Note: the PDK is modified. The flow below ran on ASAP7 with modified .lib files, in which the cells' delays, pin capacitances and power were randomly rescaled. The results are therefore not those of the original ASAP7. The other PDK files (.lef, .gds, wire RC) are unchanged.

[src/rtl/adder32_slice.sv]
// 3-bit registered ripple-add slice of the partitioned 32-bit adder.
// Ports: clk, rst_n, in_valid, pi{a,b,cin}; po{cout,sum}, out_valid, grp_g, grp_p.
module adder32_slice (
  input  logic       clk,
  input  logic       rst_n,
  input  logic       in_valid,
  input  logic [6:0] pi,
  output logic [3:0] po,
  output logic       out_valid,
  output logic       grp_g,
  output logic       grp_p
);

  logic [2:0] a;
  logic [2:0] b;
  logic [2:0] g;
  logic [2:0] p;
  logic [2:0] s;
  logic [3:0] c;
  logic       nxt_g;
  logic       nxt_p;

  assign a    = pi[6:4];
  assign b    = pi[3:1];
  assign c[0] = pi[0];

  for (genvar i = 0; i < 3; i++) begin : g_fa
    assign g[i]   = a[i] & b[i];
    assign p[i]   = a[i] ^ b[i];
    assign s[i]   = p[i] ^ c[i];
    assign c[i+1] = g[i] | (c[i] & p[i]);
  end

  // Lookahead view of the same bits, so cout == grp_g | grp_p & cin.
  assign nxt_g = g[2]
               | (p[2] & g[1])
               | (p[2] & p[1] & g[0]);
  assign nxt_p = &p;

  always_ff @(posedge clk or negedge rst_n) begin
    if (!rst_n) begin
      out_valid <= 1'b0;
    end else begin
      out_valid <= in_valid;
    end
  end

  // Result registers only load on a valid beat; otherwise they hold.
  always_ff @(posedge clk or negedge rst_n) begin
    if (!rst_n) begin
      po    <= 4'b0000;
      grp_g <= 1'b0;
      grp_p <= 1'b0;
    end else if (in_valid) begin
      po    <= {c[3], s};
      grp_g <= nxt_g;
      grp_p <= nxt_p;
    end
  end

endmodule

[config.mk]
export PLATFORM = asap7
export DESIGN_NAME = adder32_slice
export DESIGN_NICKNAME = d
export VERILOG_FILES = /design/src/rtl/adder32_slice.sv
export SDC_FILE = /design/constraint.sdc
export NUM_CORES = 1
export LEC_CHECK = 0
export ABC_CLOCK_PERIOD_IN_PS = 590
export BUFFER_PORTS_ARGS = -buffer_cell BUFx2_ASAP7_75t_R
export CAP_MARGIN = 20
export CELL_PAD_IN_SITES_DETAIL_PLACEMENT = 1
export CELL_PAD_IN_SITES_GLOBAL_PLACEMENT = 1
export CORE_AREA = 1 1 5.1 5.3
export CORNER = TC
export CTS_BUF_LIST = BUFx8_ASAP7_75t_R BUFx16f_ASAP7_75t_R
export DETAILED_ROUTE_END_ITERATION = 12
export DIE_AREA = 0 0 6.1 6.3
export PLACE_DENSITY_LB_ADDON = 0.12
export SYNTH_ARGS = -nofsm -noshare
export SYNTH_HDL_FRONTEND = slang
export SYNTH_SLANG_ARGS = --single-unit
export TC_NLDM_LIB_FILES = /design/modified/asap7sc7p5t_AO_RVT_TT_nldm_211120.lib /design/modified/asap7sc7p5t_INVBUF_RVT_TT_nldm_220122.lib /design/modified/asap7sc7p5t_OA_RVT_TT_nldm_211120.lib /design/modified/asap7sc7p5t_SIMPLE_RVT_TT_nldm_211120.lib /design/modified/asap7sc7p5t_SEQ_RVT_TT_nldm_220123.lib
[constraint.sdc]
# times in ps, capacitances in fF
create_clock -name clk -period 590 [get_ports clk]
set_input_delay 29.5 -clock clk [delete_from_list [all_inputs] [get_ports clk]]
set_output_delay 29.5 -clock clk [all_outputs]
set_load 10 [all_outputs]
[asap7_excerpts/config.mk]
# Some lines of asap7/config.mk
# A value set with ?= is a default, which the design's own settings replace.
export DONT_USE_CELLS          = *x1p*_ASAP7* *xp*_ASAP7*
export DONT_USE_CELLS          += SDF* ICG*
export PLACE_DENSITY ?= 0.60
export MIN_ROUTING_LAYER       ?= M2
export MIN_CLK_ROUTING_LAYER   ?= M4
export MAX_ROUTING_LAYER       ?= M7
[asap7_excerpts/tech.lef]
# Some lines of asap7/lef/asap7_tech_1x_201209.lef
LAYER M1
  TYPE ROUTING ;
  DIRECTION VERTICAL ;
  PITCH 0.036 ;
  WIDTH 0.018 ;
END M1
LAYER M2
  TYPE ROUTING ;
  DIRECTION HORIZONTAL ;
  WIDTH 0.018 ;
  PITCH 0.045 0.036 ;
END M2
LAYER M3
  TYPE ROUTING ;
  DIRECTION VERTICAL ;
  PITCH 0.036 ;
  WIDTH 0.018 ;
END M3
LAYER M4
  TYPE ROUTING ;
  DIRECTION HORIZONTAL ;
  PITCH 0.048 ;
  WIDTH 0.024 ;
END M4
LAYER M5
  TYPE ROUTING ;
  DIRECTION VERTICAL ;
  PITCH 0.048 ;
  WIDTH 0.024 ;
END M5
LAYER M6
  TYPE ROUTING ;
  DIRECTION HORIZONTAL ;
  PITCH 0.064 ;
  WIDTH 0.032 ;
END M6
LAYER M7
  TYPE ROUTING ;
  DIRECTION VERTICAL ;
  PITCH 0.064 ;
  WIDTH 0.032 ;
  TYPE ROUTING ;
  DIRECTION VERTICAL ;
END M7
# Some lines of asap7/lef/asap7sc7p5t_28_R_1x_220121a.lef
SITE asap7sc7p5t
  CLASS CORE ;
  SIZE 0.054 BY 0.270 ;
END asap7sc7p5t
[asap7_excerpts/setRC.tcl]
# Some lines of asap7/setRC.tcl
# Resistance in kohm and capacitance in fF, per um of wire. Final timing uses extracted values instead.
set_layer_rc -layer M2 -resistance 4.62311E-02 -capacitance 1.84542E-01
set_layer_rc -layer M3 -resistance 3.63251E-02 -capacitance 1.53955E-01
set_layer_rc -layer M4 -resistance 2.03083E-02 -capacitance 1.89434E-01
set_layer_rc -layer M5 -resistance 1.93005E-02 -capacitance 1.71593E-01
set_layer_rc -layer M6 -resistance 1.18619E-02 -capacitance 1.76146E-01
set_layer_rc -layer M7 -resistance 1.25311E-02 -capacitance 1.47030E-01
set_wire_rc -signal -resistance 3.23151E-02 -capacitance 1.73323E-01
set_wire_rc -clock -resistance 5.13971E-02 -capacitance 1.44549E-01
[asap7_excerpts/modified/cells.lib]
/* modified .lib: these are not the original PDK's values */
/* Excerpt of the modified library that the flow read. It holds, for a selection of cell families,
   the type with the most instances after synthesis (run 1). It also covers part of the worst setup
   path after layout (run 1). Some of that path's arcs have their delay table, with only the index
   points near the path's slews and loads. Of an arc's conditions, only those that set its delay on
   the path are kept. Further tables are examples, with their first few index points only. All files
   have the units and conditions of the first. Other cells, attributes and tables are omitted. */
/* /design/modified/asap7sc7p5t_AO_RVT_TT_nldm_211120.lib (modified) */
library (asap7sc7p5t_AO_RVT_TT_nldm_211120) {
  delay_model : table_lookup;
  capacitive_load_unit (1,ff);
  leakage_power_unit : "1pW";
  time_unit : "1ps";
  voltage_unit : "1V";
  input_threshold_pct_fall : 50;
  input_threshold_pct_rise : 50;
  nom_voltage : 0.7;
  output_threshold_pct_fall : 50;
  output_threshold_pct_rise : 50;
  slew_lower_threshold_pct_fall : 10;
  slew_lower_threshold_pct_rise : 10;
  slew_upper_threshold_pct_fall : 90;
  slew_upper_threshold_pct_rise : 90;
  lu_table_template (delay_template_7x7_x1) {
    variable_1 : input_net_transition;
    variable_2 : total_output_net_capacitance;
  }
  cell (AO22x1_ASAP7_75t_R) {
    area : 0.13122;
    leakage_power () {
      value : 131.61;
    }
    pin (Y) {
      direction : output;
      function : "(A1 * A2) + (B1 * B2)";
      max_capacitance : 46.08;
      timing () {
        related_pin : "A1";
        timing_sense : positive_unate;
        timing_type : combinational;
        cell_rise (delay_template_7x7_x1) {
          index_1 ("5, 10, 20");
          index_2 ("0.72, 1.44");
          values ( \
            "22.3288, 26.1418", \
            "23.5867, 27.3969", \
            "26.0392, 29.8407" \
          );
        }
      }
    }
    pin (A1) {
      direction : input;
      capacitance : 0.321026;
    }
    pin (A2) {
      direction : input;
      capacitance : 0.351375;
    }
    pin (B1) {
      direction : input;
      capacitance : 0.341362;
    }
    pin (B2) {
      direction : input;
      capacitance : 0.36416;
    }
  }
}
/* /design/modified/asap7sc7p5t_INVBUF_RVT_TT_nldm_220122.lib (modified) */
library (asap7sc7p5t_INVBUF_RVT_TT_nldm_211120) {
  lu_table_template (delay_template_7x7_x1) {
    variable_1 : input_net_transition;
    variable_2 : total_output_net_capacitance;
  }
  cell (BUFx2_ASAP7_75t_R) {
    area : 0.0729;
    pin (Y) {
      direction : output;
      function : "A";
      max_capacitance : 92.16;
      timing () {
        related_pin : "A";
        timing_sense : positive_unate;
        timing_type : combinational;
        cell_fall (delay_template_7x7_x1) {
          index_1 ("5, 10");
          index_2 ("1.44, 2.88, 5.76");
          values ( \
            "27.5188, 32.0614, 39.9029", \
            "30.0299, 34.6048, 42.4473" \
          );
        }
      }
    }
    pin (A) {
      direction : input;
      capacitance : 0.432766;
    }
  }
  cell (BUFx6f_ASAP7_75t_R) {
    area : 0.1458;
    leakage_power () {
      value : 581.166;
    }
    pin (Y) {
      direction : output;
      function : "A";
      max_capacitance : 184.32;
    }
    pin (A) {
      direction : input;
      capacitance : 0.974325;
    }
  }
  cell (INVx1_ASAP7_75t_R) {
    area : 0.04374;
    leakage_power () {
      value : 94.6438;
    }
    pin (Y) {
      direction : output;
      function : "!A";
      max_capacitance : 46.08;
      timing () {
        related_pin : "A";
        timing_sense : negative_unate;
        timing_type : combinational;
        cell_fall (delay_template_7x7_x1) {
          index_1 ("40, 80, 160");
          index_2 ("0.72, 1.44");
          values ( \
            "19.6381, 26.3774", \
            "25.6891, 35.1025", \
            "33.3274, 46.2336" \
          );
        }
      }
    }
    pin (A) {
      direction : input;
      capacitance : 0.51454;
    }
  }
}
/* /design/modified/asap7sc7p5t_OA_RVT_TT_nldm_211120.lib (modified) */
library (asap7sc7p5t_OA_RVT_TT_nldm_211120) {
  lu_table_template (delay_template_7x7_x1) {
    variable_1 : input_net_transition;
    variable_2 : total_output_net_capacitance;
  }
  cell (OA21x2_ASAP7_75t_R) {
    area : 0.10206;
    leakage_power () {
      value : 364.535;
    }
    pin (Y) {
      direction : output;
      function : "(A1 * B) + (A2 * B)";
      max_capacitance : 92.16;
      timing () {
        related_pin : "B";
        timing_sense : positive_unate;
        timing_type : combinational;
        when : "(A1 * !A2)";
        cell_rise (delay_template_7x7_x1) {
          index_1 ("20, 40, 80");
          index_2 ("1.44, 2.88");
          values ( \
            "31.2882, 35.8391", \
            "36.326, 40.9323", \
            "43.8869, 48.6185" \
          );
        }
      }
    }
    pin (A1) {
      direction : input;
      capacitance : 0.488122;
    }
    pin (A2) {
      direction : input;
      capacitance : 0.514704;
    }
    pin (B) {
      direction : input;
      capacitance : 0.503936;
    }
  }
}
/* /design/modified/asap7sc7p5t_SIMPLE_RVT_TT_nldm_211120.lib (modified) */
library (asap7sc7p5t_SIMPLE_RVT_TT_nldm_211120) {
  lu_table_template (delay_template_7x7_x1) {
    variable_1 : input_net_transition;
    variable_2 : total_output_net_capacitance;
  }
  power_lut_template (power_template_7x7_x1) {
    variable_1 : input_transition_time;
    variable_2 : total_output_net_capacitance;
  }
  cell (AND2x2_ASAP7_75t_R) {
    area : 0.08748;
    leakage_power () {
      value : 160.271;
    }
    pin (Y) {
      direction : output;
      function : "(A * B)";
      max_capacitance : 92.16;
      timing () {
        related_pin : "A";
        timing_sense : positive_unate;
        timing_type : combinational;
        cell_rise (delay_template_7x7_x1) {
          index_1 ("5, 10");
          index_2 ("1.44, 2.88, 5.76");
          values ( \
            "24.527, 29.0497, 36.9076", \
            "26.0559, 30.565, 38.4531" \
          );
        }
      }
    }
    pin (A) {
      direction : input;
      capacitance : 0.362494;
    }
    pin (B) {
      direction : input;
      capacitance : 0.394741;
    }
  }
  cell (FAx1_ASAP7_75t_R) {
    area : 0.20412;
    leakage_power () {
      value : 231.286;
    }
    pin (CON) {
      direction : output;
      function : "(!A * !B) + (!A * !CI) + (!B * !CI)";
      max_capacitance : 46.08;
      internal_power () {
        related_pin : "CI";
        when : "(!A * B)";
        rise_power (power_template_7x7_x1) {
          index_1 ("5, 10, 20");
          index_2 ("0.72, 1.44, 2.88");
          values ( \
            "0.26543, 0.266461, 0.267438", \
            "0.263553, 0.26446, 0.265661", \
            "0.257824, 0.260576, 0.262278" \
          );
        }
      }
    }
    pin (SN) {
      direction : output;
      function : "(A * B * !CI) + (A * !B * CI) + (!A * B * CI) + (!A * !B * !CI)";
      max_capacitance : 46.08;
      timing () {
        related_pin : "CON";
        timing_sense : negative_unate;
        timing_type : combinational_fall;
        when : "(A * B * !CI)";
        cell_fall (delay_template_7x7_x1) {
          index_1 ("40, 80");
          index_2 ("0.72, 1.44");
          values ( \
            "23.4068, 29.6635", \
            "30.4913, 39.1018" \
          );
        }
      }
    }
    pin (A) {
      direction : input;
      capacitance : 1.37022;
    }
    pin (B) {
      direction : input;
      capacitance : 1.49753;
    }
    pin (CI) {
      direction : input;
      capacitance : 1.12084;
    }
  }
  cell (NAND2x1_ASAP7_75t_R) {
    area : 0.08748;
    leakage_power () {
      value : 123.168;
    }
    pin (Y) {
      direction : output;
      function : "(!A) + (!B)";
      max_capacitance : 46.08;
      timing () {
        related_pin : "A";
        timing_sense : negative_unate;
        timing_type : combinational;
        cell_rise (delay_template_7x7_x1) {
          index_1 ("20, 40");
          index_2 ("0.72, 1.44, 2.88");
          values ( \
            "18.2708, 21.7552, 28.5222", \
            "24.7445, 29.3715, 37.2884" \
          );
        }
      }
    }
    pin (A) {
      direction : input;
      capacitance : 0.802048;
    }
    pin (B) {
      direction : input;
      capacitance : 0.802168;
    }
  }
  cell (TIEHIx1_ASAP7_75t_R) {
    area : 0.04374;
    leakage_power () {
      value : 1.65721;
    }
    pin (H) {
      direction : output;
      function : "1";
    }
  }
  cell (XOR2x2_ASAP7_75t_R) {
    area : 0.16038;
    leakage_power () {
      value : 392.444;
    }
    pin (Y) {
      direction : output;
      function : "(A * !B) + (!A * B)";
      max_capacitance : 92.16;
      timing () {
        related_pin : "A";
        timing_sense : positive_unate;
        timing_type : combinational;
        when : "!B";
        cell_rise (delay_template_7x7_x1) {
          index_1 ("5, 10, 20");
          index_2 ("1.44, 2.88");
          values ( \
            "28.2207, 33.0068", \
            "29.6986, 34.4814", \
            "32.4388, 37.1994" \
          );
        }
      }
      internal_power () {
        related_pin : "B";
        when : "!A";
        rise_power (power_template_7x7_x1) {
          index_1 ("5, 10, 20");
          index_2 ("1.44, 2.88, 5.76");
          values ( \
            "0.265399, 0.273699, 0.284309", \
            "0.261643, 0.270401, 0.281159", \
            "0.257907, 0.265706, 0.271953" \
          );
        }
      }
    }
    pin (A) {
      direction : input;
      capacitance : 1.00371;
    }
    pin (B) {
      direction : input;
      capacitance : 1.05951;
    }
  }
}
/* /design/modified/asap7sc7p5t_SEQ_RVT_TT_nldm_220123.lib (modified) */
library (asap7sc7p5t_SEQ_RVT_TT_nldm_220123) {
  lu_table_template (delay_template_7x7) {
    variable_1 : input_net_transition;
    variable_2 : total_output_net_capacitance;
  }
  power_lut_template (passive_power_template_7x1) {
    variable_1 : input_transition_time;
  }
  cell (DFFASRHQNx1_ASAP7_75t_R) {
    area : 0.37908;
    leakage_power () {
      value : 418.405;
    }
    pin (QN) {
      direction : output;
      function : "IQN";
      max_capacitance : 46.08;
      timing () {
        related_pin : "CLK";
        timing_sense : non_unate;
        timing_type : rising_edge;
        cell_rise (delay_template_7x7) {
          index_1 ("5, 10, 20");
          index_2 ("0.72, 1.44");
          values ( \
            "63.0818, 69.4613", \
            "65.2032, 71.5806", \
            "69.3303, 75.729" \
          );
        }
      }
    }
    pin (CLK) {
      direction : input;
      capacitance : 0.481415;
      internal_power () {
        when : "(!D * !RESETN * !SETN * !QN)";
        rise_power (passive_power_template_7x1) {
          index_1 ("5, 10, 20");
          values ( \
            "0.248323, 0.24562, 0.241082" \
          );
        }
      }
    }
    pin (D) {
      direction : input;
      capacitance : 0.584146;
    }
    pin (RESETN) {
      direction : input;
      capacitance : 0.769382;
    }
    pin (SETN) {
      direction : input;
      capacitance : 1.12263;
    }
    ff (IQN,IQNN) {
      clear : "!SETN";
      clocked_on : "CLK";
      next_state : "!D";
      preset : "!RESETN";
    }
  }
}
The following results are with the modified .lib, not the original.
## Use of the excerpt's cells after synthesis (run 1)

Cells by type:

| library cell | number | area of all instances (µm²) |
|---|---|---|
| INVx1 | 9 | 0.394 |
| DFFASRHQNx1 | 7 | 2.654 |
| OA21x2 | 4 | 0.408 |
| NAND2x1 | 4 | 0.350 |
| FAx1 | 3 | 0.612 |
| XOR2x2 | 3 | 0.481 |
| AO22x1 | 2 | 0.262 |
| BUFx6f | 1 | 0.146 |
| AND2x2 | 1 | 0.087 |
| TIEHIx1 | 1 | 0.044 |
| other types (5) | 5 | 0.496 |
| all cells | 40 | 5.934 |

## Slew, load and delay along the final worst setup path (run 1)

Loads are pin plus wire capacitance. Wire resistance can move a delay away from a plain table lookup.

- Path type: input port to flip-flop
- Arrival at the input port: 29.5 ps

Arcs:

| library cell | arc | edge in and out | input wire delay (ps) | input transition (ps) | fanout | load (fF) | arc delay (ps) |
|---|---|---|---|---|---|---|---|
| BUFx2 | A to Y | fall to fall | 0.0 | 0.1 | 3 | 3.11 | 30.1 |
| FAx1 | B to CON | fall to rise | 0.2 | 23.0 | 1 | 0.55 | 31.6 |
| INVx1 | A to Y | rise to fall | 0.0 | 42.3 | 1 | 1.39 | 26.3 |
| FAx1 | CI to CON | fall to rise | 0.2 | 29.0 | 1 | 0.56 | 31.5 |
| INVx1 | A to Y | rise to fall | 0.0 | 45.3 | 1 | 1.18 | 24.9 |
| FAx1 | CI to CON | fall to rise | 0.1 | 27.4 | 1 | 0.98 | 35.4 |
| FAx1 | CON to SN | rise to fall | 0.0 | 51.4 | 1 | 0.84 | 26.6 |
| NAND2x1 | A to Y | fall to rise | 0.0 | 38.6 | 1 | 0.56 | 23.2 |
| OA21x2 | B to Y | rise to rise | 0.0 | 22.3 | 1 | 0.66 | 29.4 |

- Arrival time: 289.2 ps
- Required time: 632.6 ps
- Slack: 343.4 ps

The following results are with the modified .lib, not the original.
==> summary.md, run 1 <==
| Metric | Value |
|---|---|
| Busiest layer in global routing | M2 |
| Min cycle time layout | between 200 and 250 ps |
| Fin nets | between 80 and 90 |
| Fin area | about 8.8 um^2 |
| Status | completed |
| Max Transition Viols Final | 0 |
| Switching share of power | 0.282 |
| Type of destination of the critical path | flop |
| Hold crit path type | input pin to async pin |
| Synth warnings | 1 |
| Clock buffer count from CTS | 3 |
| Core Box Area | about 16 um^2 |
| Routed vias | around 410 |
| Crit path required time | approximately 630 ps |
| Maximum vdd drop | 1.61 mV |
| Post-synth cell types | 15 |
| Worst R2R Start | po[1] |
| DR WL/cell | 0.990 um |
| Cell internal pwr | 0.0000440 W |
| Post-synthesis xor/xnor area fraction | 0.0811 |
| MaxCap Viol Count | 0 |
| Post-synthesis adder-cell area fraction | 0.103 |
| Placed Area | 8.00 um^2 |
| Max transition margin | 0.764 |
| Die H | 6.30 um |
| Critical path class | input pin to flop |
| Pwr Density | 6980 nW/um^2 |
| Final Hold Vio Count | 0 |
| Register share of total power | 0.216 |
| Synth-to-Final Area Change | 48.2% |
| Compound-Gate Fraction of Synth Area | 0.157 |
| RSZ-0062 raised after global routing | false |
| Synth Instances | 40 |
| Critical path launch point type | input pin |
| Clock latency on the worst-skew pair | 63 ps |
| Comb power frac | 0.318 |
| I/O Pins | 17 |
| PnR worst setup slack | 343 ps |
| IO buf count | 16 |
| Die Width | 6.10 um |
| Clock group share of total power | 0.465 |
| H-Tree Depth | 1 |
| Avg Inst Size Synth | 0.148 um^2 |
| Detailed Routing Iterations Pass 1 | 2 |
| Final setup fails | 0 |
| GRT Util Overall | 0.0355 |
| ANT cells | 0 |
| Setup TNS | 0 ps |
| Largest net degree at the start of global routing | 13 |
| GR Util M3 | 0.0602 |
| DR iter-0 viols | 14 |
| Clock Pin Slew Worst Setup and Hold Paths | 15 ps |
| CP Max Fanout | 3 |
| Largest family of logic cells by synthesized area | compound AO/OA/AOI/OAI gates |
| Die footprint | 38.4 um^2 |
| M2 usage | 0.0655 |
| # clock sinks | 7 |
| Max Fclk | 4050 MHz |
| Crit. Startpoint | pi[1] |
| Starting Density | 0.362 |
| CTS root buffer | BUFx8 |
| Leakage power | between 7 and 8 nW |
| Setup slack at placement | 269 ps |
| Row count | 15 |
| DP HPWL | between 80 and 90 um |
| Detail Route Antenna Nets | 0 |
| Post-cts resize count | 0 |
| Cells on worst reg2reg path | 2 |
| First-pass GRT wire length | 165 um |
| Commonest non-fill, non-tap cells in the layout | BUFx2 (19), INVx1 (10), DFFASRHQNx1 (7), TIEHIx1 (7) |
| Simple-gate share of the synthesized area | 0.0885 |
| Sequential share of the synthesized area | 0.447 |
| DR DRC count | 0 |
| Most common cell after layout, fill and taps aside | BUFx2 |
| Vias in the first global route | 424 |
| Slew @ Worst Pin | 75.4 ps |
| M4 usage | 0.0172 |
| Final wirelength | 96 um |
| Critical Path AT | 289 ps |
| Synthesized cell area | between 5 and 6 um^2 |
| Psw | 0.0000173 W |
| Fraction of layout cells with a size suffix above 1 | 0.478 |
| Grt total ovfl | 0 |
| Clock Skew | 0 ps |
| Fin crit share | 0.418 |
| Avg Vias per Cell | roughly 4.2 |
| Yosys reg bits | 7 |
| CTS tree | done |
| Clock buffer depth | 2 |
| GPL Wtd Cong | 0.496 |
-- per-stage QoR --
step           std cells  hold slack [ps]  total power [W]   util
6_report              97             14.1        0.0000613  0.536
5_1_grt               97             16.0        0.0000630  0.536
4_1_cts               97             15.5        0.0000617  0.536
3_5_place_dp          90             33.4        0.0000328  0.488
3_3_place_gp          90             33.1        0.0000328  0.488
2_1_floorplan         46             3.47        0.0000285      -
-- path summary, 6_finish.rpt --
kind,end,slack [ps]
setup reg to reg,po[1],449
setup / recovery,po[2],343
min in group clk,out_valid,18
hold reg to reg,grp_p,91
max in group asynchronous,out_valid,561
hold / removal,po[1],14
-- cell families after synthesis --
logic type               Yosys count
other                              1
buffers and inverters             12
AO/OA/AOI/OAI                      8
adder cells (fa/ha/maj)            3
flip-flops                         7
XOR/XNOR                           3
AND/OR/NAND/NOR                    6
-- routing by layer --
| metal | vias to the layer above | wire length, um |
|---|---|---|
| M7 | - | 0 |
| M6 | 0 | 0 |
| M5 | 0 | 9 |
| M4 | 11 | 10 |
| M3 | 22 | 43 |
| M2 | 218 | 33 |
| M1 | 161 | - |
-- power by group through the flow --
stage	sequential (W)	clock, W	combinational, W
2_1_floorplan	0.0000135	0	0.0000151
3_3_place_gp	0.0000135	0	0.0000193
3_5_place_dp	0.0000135	0	0.0000193
6_report	0.0000133	0.0000286	0.0000195
5_1_grt	0.0000133	0.0000294	0.0000203
4_1_cts	0.0000133	0.0000287	0.0000198
-- layout make-up --
cell class,instances,area [um^2]
clock inverters,1,0.0437
well taps,30,0.875
inverters,10,0.452
tie cells,7,0.306
flip-flops and latches,7,2.65
fillers,125,7.61
clock buffers,3,0.525
multi-input cells,20,2.55
repair buffers,19,1.39
-- what timing repair did --
item                                    4_1_cts  5_1_grt
setup buffers                                 0        0
hold buffers                                  3        0
endpoints found under the setup margin        0        0
hold endpoints to repair                      8        0
-- synthesized netlist by cell type --
| cell type | number | area, um^2 |
|---|---|---|
| OA211x2 | 1 | 0.117 |
| AO221x1 | 1 | 0.146 |
| OA21x2 | 4 | 0.408 |
| DFFASRHQNx1 | 7 | 2.65 |
| NAND2x1 | 4 | 0.350 |
| AND3x1 | 1 | 0.0875 |
| INVx2 | 1 | 0.0583 |
| FAx1 | 3 | 0.612 |
| AND2x2 | 1 | 0.0875 |
| BUFx3 | 1 | 0.0875 |
| AO22x1 | 2 | 0.262 |
| BUFx6f | 1 | 0.146 |
| XOR2x2 | 3 | 0.481 |
| INVx1 | 9 | 0.394 |
| TIEHIx1 | 1 | 0.0437 |
-- sequential cells by signal (all words and copies together) (netlist names) --
signal / cells
grp_g: 1
out_valid: 1
grp_p: 1
po: 4
-- worst max-delay path, stage by stage --
cell and delay, ps:
BUFx2 30, FAx1 32, INVx1 26, FAx1 32, INVx1 25, FAx1 62, NAND2x1 23, OA21x2 29
(Power assumes the default switching activity.)
==> run 2, diff against run 1 <==
- ABC_CLOCK_PERIOD_IN_PS: 590 -> 255
- CORE_AREA: 1 1 5.1 5.3 -> default
- CORE_MARGIN: default -> 1
- CORE_UTILIZATION: default -> 36
- DIE_AREA: 0 0 6.1 6.3 -> default
- clock period: 590 -> 255 ps (I/O delays scaled with it)
The following results are with the modified .lib, not the original.
==> summary.md, run 2 (synthesis gave the netlist of run 1 again) <==
| Metric | Value |
|---|---|
| Status | completed |
| CP Cell Sequence | INVx1 > BUFx2 |
| Grt total ovfl | 0 (unchanged) |
| Detailed Routing Iterations Pass 1 | 3 (+1) |
| HP Start | in_valid |
| PnR worst setup slack | 26.4 ps (-317 ps) |
| Final wirelength | 99 um (+3.1%) |
| Type of destination of the critical path | primary output |
| Max transition margin | 0.765 (+0.000817) |
| Largest net degree at the start of global routing | 13 (unchanged) |
| Min cycle time layout | 229 ps |
| Die H | 6.06 um (-3.8%) |
| CP Max Fanout | 2 (-1) |
| Biggest register | po |
| IO buf count | 16 (unchanged) |
| Setup slack at placement | -40.6 ps (-309 ps) |
| MaxCap Viol Count | 0 (unchanged) |
| Largest register FFs | 4 (unchanged) |
| Hold crit path type | input pin to flop |
| Most common cell after layout, fill and taps aside | BUFx2 |
| Leakage power | 8.28 nW (+4.9%) |
| Avg Vias per Cell | 4.22 (-0.54%) |
| ANT cells | 0 (unchanged) |
| Cells on worst reg2reg path | 2 (unchanged) |
| GPL Wtd Cong | 0.480 (-3.2%) |
| Commonest non-fill, non-tap cells in the layout | BUFx2 (20), INVx1 (10), DFFASRHQNx1 (7), TIEHIx1 (7) |
| Die footprint | 36.7 um^2 (-4.5%) |
| WHS Endpoint | out_valid |
| Final setup fails | 0 (unchanged) |
| Fin util | 0.595 (+0.0586) |
| Pwr Density | 16,000 nW/um^2 (+130%) |
| Starting Density | 0.393 (+0.0311) |
| Fin nets | 84 (+3.7%) |
| Final instance count without filler cells | 98 (+1.0%) |
| CTS tree | done |
| Die Width | 6.06 um (-0.67%) |
| Reg2Reg Capture Point | po[1] |
| Max Fclk | 4370 MHz |
| Clock buffer count from CTS | 3 (unchanged) |
| Core Box Area | 15.1 um^2 (-7.9%) |
| GRT Util Overall | 0.0438 (+0.00835) |
| Maximum vdd drop | 3.56 mV (+120%) |
| Fin area | 8.98 um^2 (+2.2%) |
| Worst R2R Start | po[1] |
| Vias in the first global route | 463 (+9.2%) |
| Critical Path Max Stage Delay | 67 ps (+5 ps) |
| Crit path required time | 242 ps (-390 ps) |
| Fraction of layout cells with a size suffix above 1 | 0.500 (+0.0224) |
| Row count | 14 (-1) |
| # fillers | 120 (-4.0%) |
| H-Tree Depth | 1 (unchanged) |
| Fin crit share | 0.896 |
| Final Hold Vio Count | 0 (unchanged) |
| Clock latency on the worst-skew pair | 63 ps (about the same) |
| Critical Path AT | 216 ps (-73 ps) |
| Synth-to-Final Area Change | 51.4% |
| Placed Area | 8.12 um^2 (+1.5%) |
| Routed vias | 414 (+0.49%) |
| Detail Route Antenna Nets | 0 (unchanged) |
| WHS Path Cells | 2 |
| Clock buffer depth | 2 (unchanged) |
| DR DRC count | 0 (unchanged) |
| Clock Skew | 0 ps (unchanged) |
| DR WL/cell | 1.01 um (+2.1%) |
| RSZ-0062 raised after global routing | false |
| Clock Pin Slew Worst Setup and Hold Paths | 15 ps (about the same) |
| I/O Pins | 17 (unchanged) |
| R2R Setup Slk | 114 ps (-335 ps) |
| CTS root buffer | BUFx8 |
| DP HPWL | 85.8 um (+1.3%) |
| Critical path class | flop to primary output |
| Slew @ Worst Pin | 75.1 ps (-0.261 ps) |
| Critical-path top delay cell | DFFASRHQNx1 |
| Critical path launch point type | flop |
| First-pass GRT wire length | 196 um (+19%) |
| Cell count after placement | 90 (unchanged) |
| DR iter-0 viols | 12 (-2) |
| Max Transition Viols Final | 0 (unchanged) |
| # clock sinks | 7 (unchanged) |
==> run 2: changes by cell type in the layout (fill, tap and decap cells not counted) <==
cell	before	now
BUFx2	19	20
BUFx3	0	2
==> run 2: worst max path at each step <==
stage	from	end	slack, ps	cells after the start
after detailed placement	pi[1]	po[2]	-41	8
final	po[1]	po[1]	26	2
after global routing	pi[1]	po[2]	11	8
after global placement	pi[1]	po[2]	-35	8
after CTS	po[1]	po[1]	25	2
after floorplan	pi[1]	po[2]	3	7
==> run 2: metrics by stage <==
stage                     hold WS [ps]  setup TNS, ps  total power [W]
after floorplan                  -13.3              0        0.0000660
after global placement            16.5          -34.7        0.0000766
after detailed placement          16.9          -40.6        0.0000767
after CTS                        0.944              0         0.000145
after global routing              3.97              0         0.000149
final                             1.39              0         0.000144
==> run 2: cell type report <==
type                            count  area [um^2]  area share
Clock buffer                        3        0.525      0.0584
Tie cell                            7        0.306      0.0341
Multi-Input combinational cell     20         2.55       0.284
Tap cell                           28        0.816      0.0909
Inverter                           10        0.452      0.0503
Sequential cell                     7         2.65       0.295
Timing Repair Buffer               22         1.63       0.182
Clock inverter                      1       0.0437     0.00487
==> run 2: report_power, final <==
part           switching [W]  leakage (nW)  total (W)  internal, W
clock network      0.0000125          1.06  0.0000664    0.0000539
registers         0.00000104          1.80  0.0000306    0.0000296
logic              0.0000271          5.41  0.0000465    0.0000194
total              0.0000406          8.28   0.000144     0.000103
==> run 2: routing by layer <==
layer | wire length (um) | track usage
M7 | 0 | 0
M6 | 0 | 0
M4 | 7 | 0.0203
M5 | 6 | 0.0331
M2 | 35 | 0.0821
M3 | 48 | 0.0823
==> run 2: critical path: cells and delay by family (launching register included) <==
kind,cells,cell delay (ps)
buffers and inverters,2,85
flip-flops,1,67
==> run 2: timing repair <==
action / CTS / global route
gates resized for setup: 0 / 0
hold buffers: 4 / 0
setup buffers: 0 / 0
hold endpoints to repair: 8 / 0
==> run 3, diff against run 2 <==
- ABC_CLOCK_PERIOD_IN_PS: 255 -> 240
- clock period: 255 -> 240 ps (I/O delays scaled with it)
The following results are with the modified .lib, not the original.
==> summary.md, run 3 (synthesis gave the netlist of run 1 again) <==
| Metric | Value |
|---|---|
| Status | complete, but fails checks |
| Failing checks | negative hold slack |
| Detail Route Antenna Nets | 0 (unchanged) |
| Fraction of layout cells with a size suffix above 1 | 0.514 (+0.0139) |
| Biggest register | po |
| Fin util | 0.609 (+0.0145) |
| Max Fclk | 4350 MHz |
| DR WL/cell | 1.07 um (+5.9%) |
| Die H | 6.06 um (unchanged) |
| I/O Pins | 17 (unchanged) |
| Critical Path Max Stage Delay | 68 ps (about the same) |
| Vias in the first global route | 488 (+5.4%) |
| Pwr Density | 16,700 nW/um^2 (+4.8%) |
| RSZ-0062 raised after global routing | false |
| Min cycle time layout | 230 ps |
| DR iter-0 viols | 11 (-1) |
| PnR worst setup slack | 10.3 ps (-16.1 ps) |
| Die footprint | 36.7 um^2 (unchanged) |
| Largest net degree at the start of global routing | 13 (unchanged) |
| Slew @ Worst Pin | 75.4 ps (+0.343 ps) |
| # clock sinks | 7 (unchanged) |
| IO buf count | 16 (unchanged) |
| Grt total ovfl | 0 (unchanged) |
| CTS root buffer | BUFx8 |
| H-Tree Depth | 1 (unchanged) |
| CP Max Fanout | 2 (unchanged) |
| ANT cells | 0 (unchanged) |
| DP HPWL | 95.1 um (+11%) |
| Max Transition Viols Final | 0 (unchanged) |
| Detailed Routing Iterations Pass 1 | 2 (-1) |
| Fin crit share | 0.957 |
| Critical path launch point type | flop |
| Most common cell after layout, fill and taps aside | BUFx2 |
| Routed vias | 423 (+2.2%) |
| First-pass GRT wire length | 200 um (+2.0%) |
| Die Width | 6.06 um (unchanged) |
| Critical path class | flop to primary output |
| Setup slack at placement | -59.7 ps (-19.1 ps) |
| Sequential Area | 2.65 um^2 (unchanged) |
| Clock buffer depth | 2 (unchanged) |
| Final Hold Vio Count | 1 (+1) |
| Type of destination of the critical path | primary output |
| Hold crit path type | input pin to flop |
| Clock Skew | 0 ps (unchanged) |
| Area of the multi-input gates | 2.55 um^2 (unchanged) |
| Avg Vias per Cell | 4.23 (+0.13%) |
| Leakage power | 8.71 nW (+5.3%) |
| Commonest non-fill, non-tap cells in the layout | BUFx2 (17), INVx1 (10), DFFASRHQNx1 (7), TIEHIx1 (7), BUFx3 (7) |
| Synth-to-Final Area Change | 55.0% |
| Starting Density | 0.393 (unchanged) |
| Largest register FFs | 4 (unchanged) |
| Critical-path top delay cell | DFFASRHQNx1 |
| Clock latency on the worst-skew pair | 63 ps (about the same) |
| Row count | 14 (unchanged) |
| Clock Pin Slew Worst Setup and Hold Paths | 15 ps (about the same) |
| Crit path required time | 228 ps (-14 ps) |
| Max transition margin | 0.764 (-0.00107) |
| Hold WS | -0.746 ps (-2.14 ps) |
| CTS tree | done |
| DR DRC count | 0 (unchanged) |
| Core Box Area | 15.1 um^2 (unchanged) |
| GRT Util Overall | 0.0476 (+0.00374) |
| # fillers | 123 (+2.5%) |
| Critical Path AT | 218 ps (+2 ps) |
| CP Cell Sequence | INVx1 > BUFx2 |
| Maximum vdd drop | 4.23 mV (+19%) |
| GPL Wtd Cong | 0.495 (+3.2%) |
| Final wirelength | 107 um (+8.1%) |
| Clock buffer count from CTS | 3 (unchanged) |
| MaxCap Viol Count | 0 (unchanged) |
| Fin nets | 86 (+2.4%) |
| Final setup fails | 0 (unchanged) |
run 3: repair_timing:
item	CTS	global route
setup buffers	0	0
hold buffers	4	0
gates resized for setup	0	3
setup endpoints to repair	0	1
hold endpoints to repair	8	0
run 3: final cells by class:
| type | count | area share |
|---|---|---|
| inverters | 10 | 0.0491 |
| clock inverters | 1 | 0.00475 |
| clock buffers | 3 | 0.0571 |
| repair buffers | 24 | 0.201 |
| multi-input cells | 20 | 0.277 |
| well taps | 28 | 0.0887 |
| tie cells | 7 | 0.0333 |
| flip-flops and latches | 7 | 0.288 |
run 3: power breakdown:
group	internal, W	leakage (nW)	switching (W)	total (W)
logic	0.0000219	5.84	0.0000290	0.0000508
clock network	0.0000573	1.06	0.0000134	0.0000707
registers	0.0000314	1.80	0.00000116	0.0000326
run 3: critical path: cells and delay by family, from the launching register on:
family	cells	cell delay (ps)
buffers and inverters	2	86
DFF	1	68
run 3: layer usage:
| layer | routed length (um) | vias up | GRT usage |
|---|---|---|---|
| M2 | 33 | 221 | 0.0746 |
| M7 | 0 | - | 0 |
| M1 | - | 171 | - |
| M5 | 10 | 0 | 0.0503 |
| M6 | 0 | 0 | 0 |
| M4 | 7 | 11 | 0.0215 |
| M3 | 55 | 20 | 0.0914 |
run 3: final timing paths:
check | from | cells after the start | slack, ps | endpoint
max in group asynchronous | rst_n | 4 | 203 | grp_p
max | po[0] | 2 | 10 | po[0]
max reg2reg | po[0] | 2 | 97 | po[0]
min in group asynchronous | rst_n | 4 | 21 | po[3]
min reg2reg | grp_g | 2 | 91 | grp_g
min | in_valid | 2 | -0.7 | out_valid
run 3: through the flow:
stage / hold WS [ps] / total power (W) / cells / TNS, ps / cell area [um^2]
CTS: 0.238 / 0.000155 / 100 / 0 / 9.16
floorplan: -14.0 / 0.0000701 / 46 / -11.4 / 6.20
detailed placement: 15.7 / 0.0000827 / 92 / -74.8 / 8.30
finish: -0.746 / 0.000154 / 100 / 0 / 9.20
global route: 1.57 / 0.000159 / 100 / 0 / 9.20
global placement: 15.7 / 0.0000822 / 92 / -61.4 / 8.30
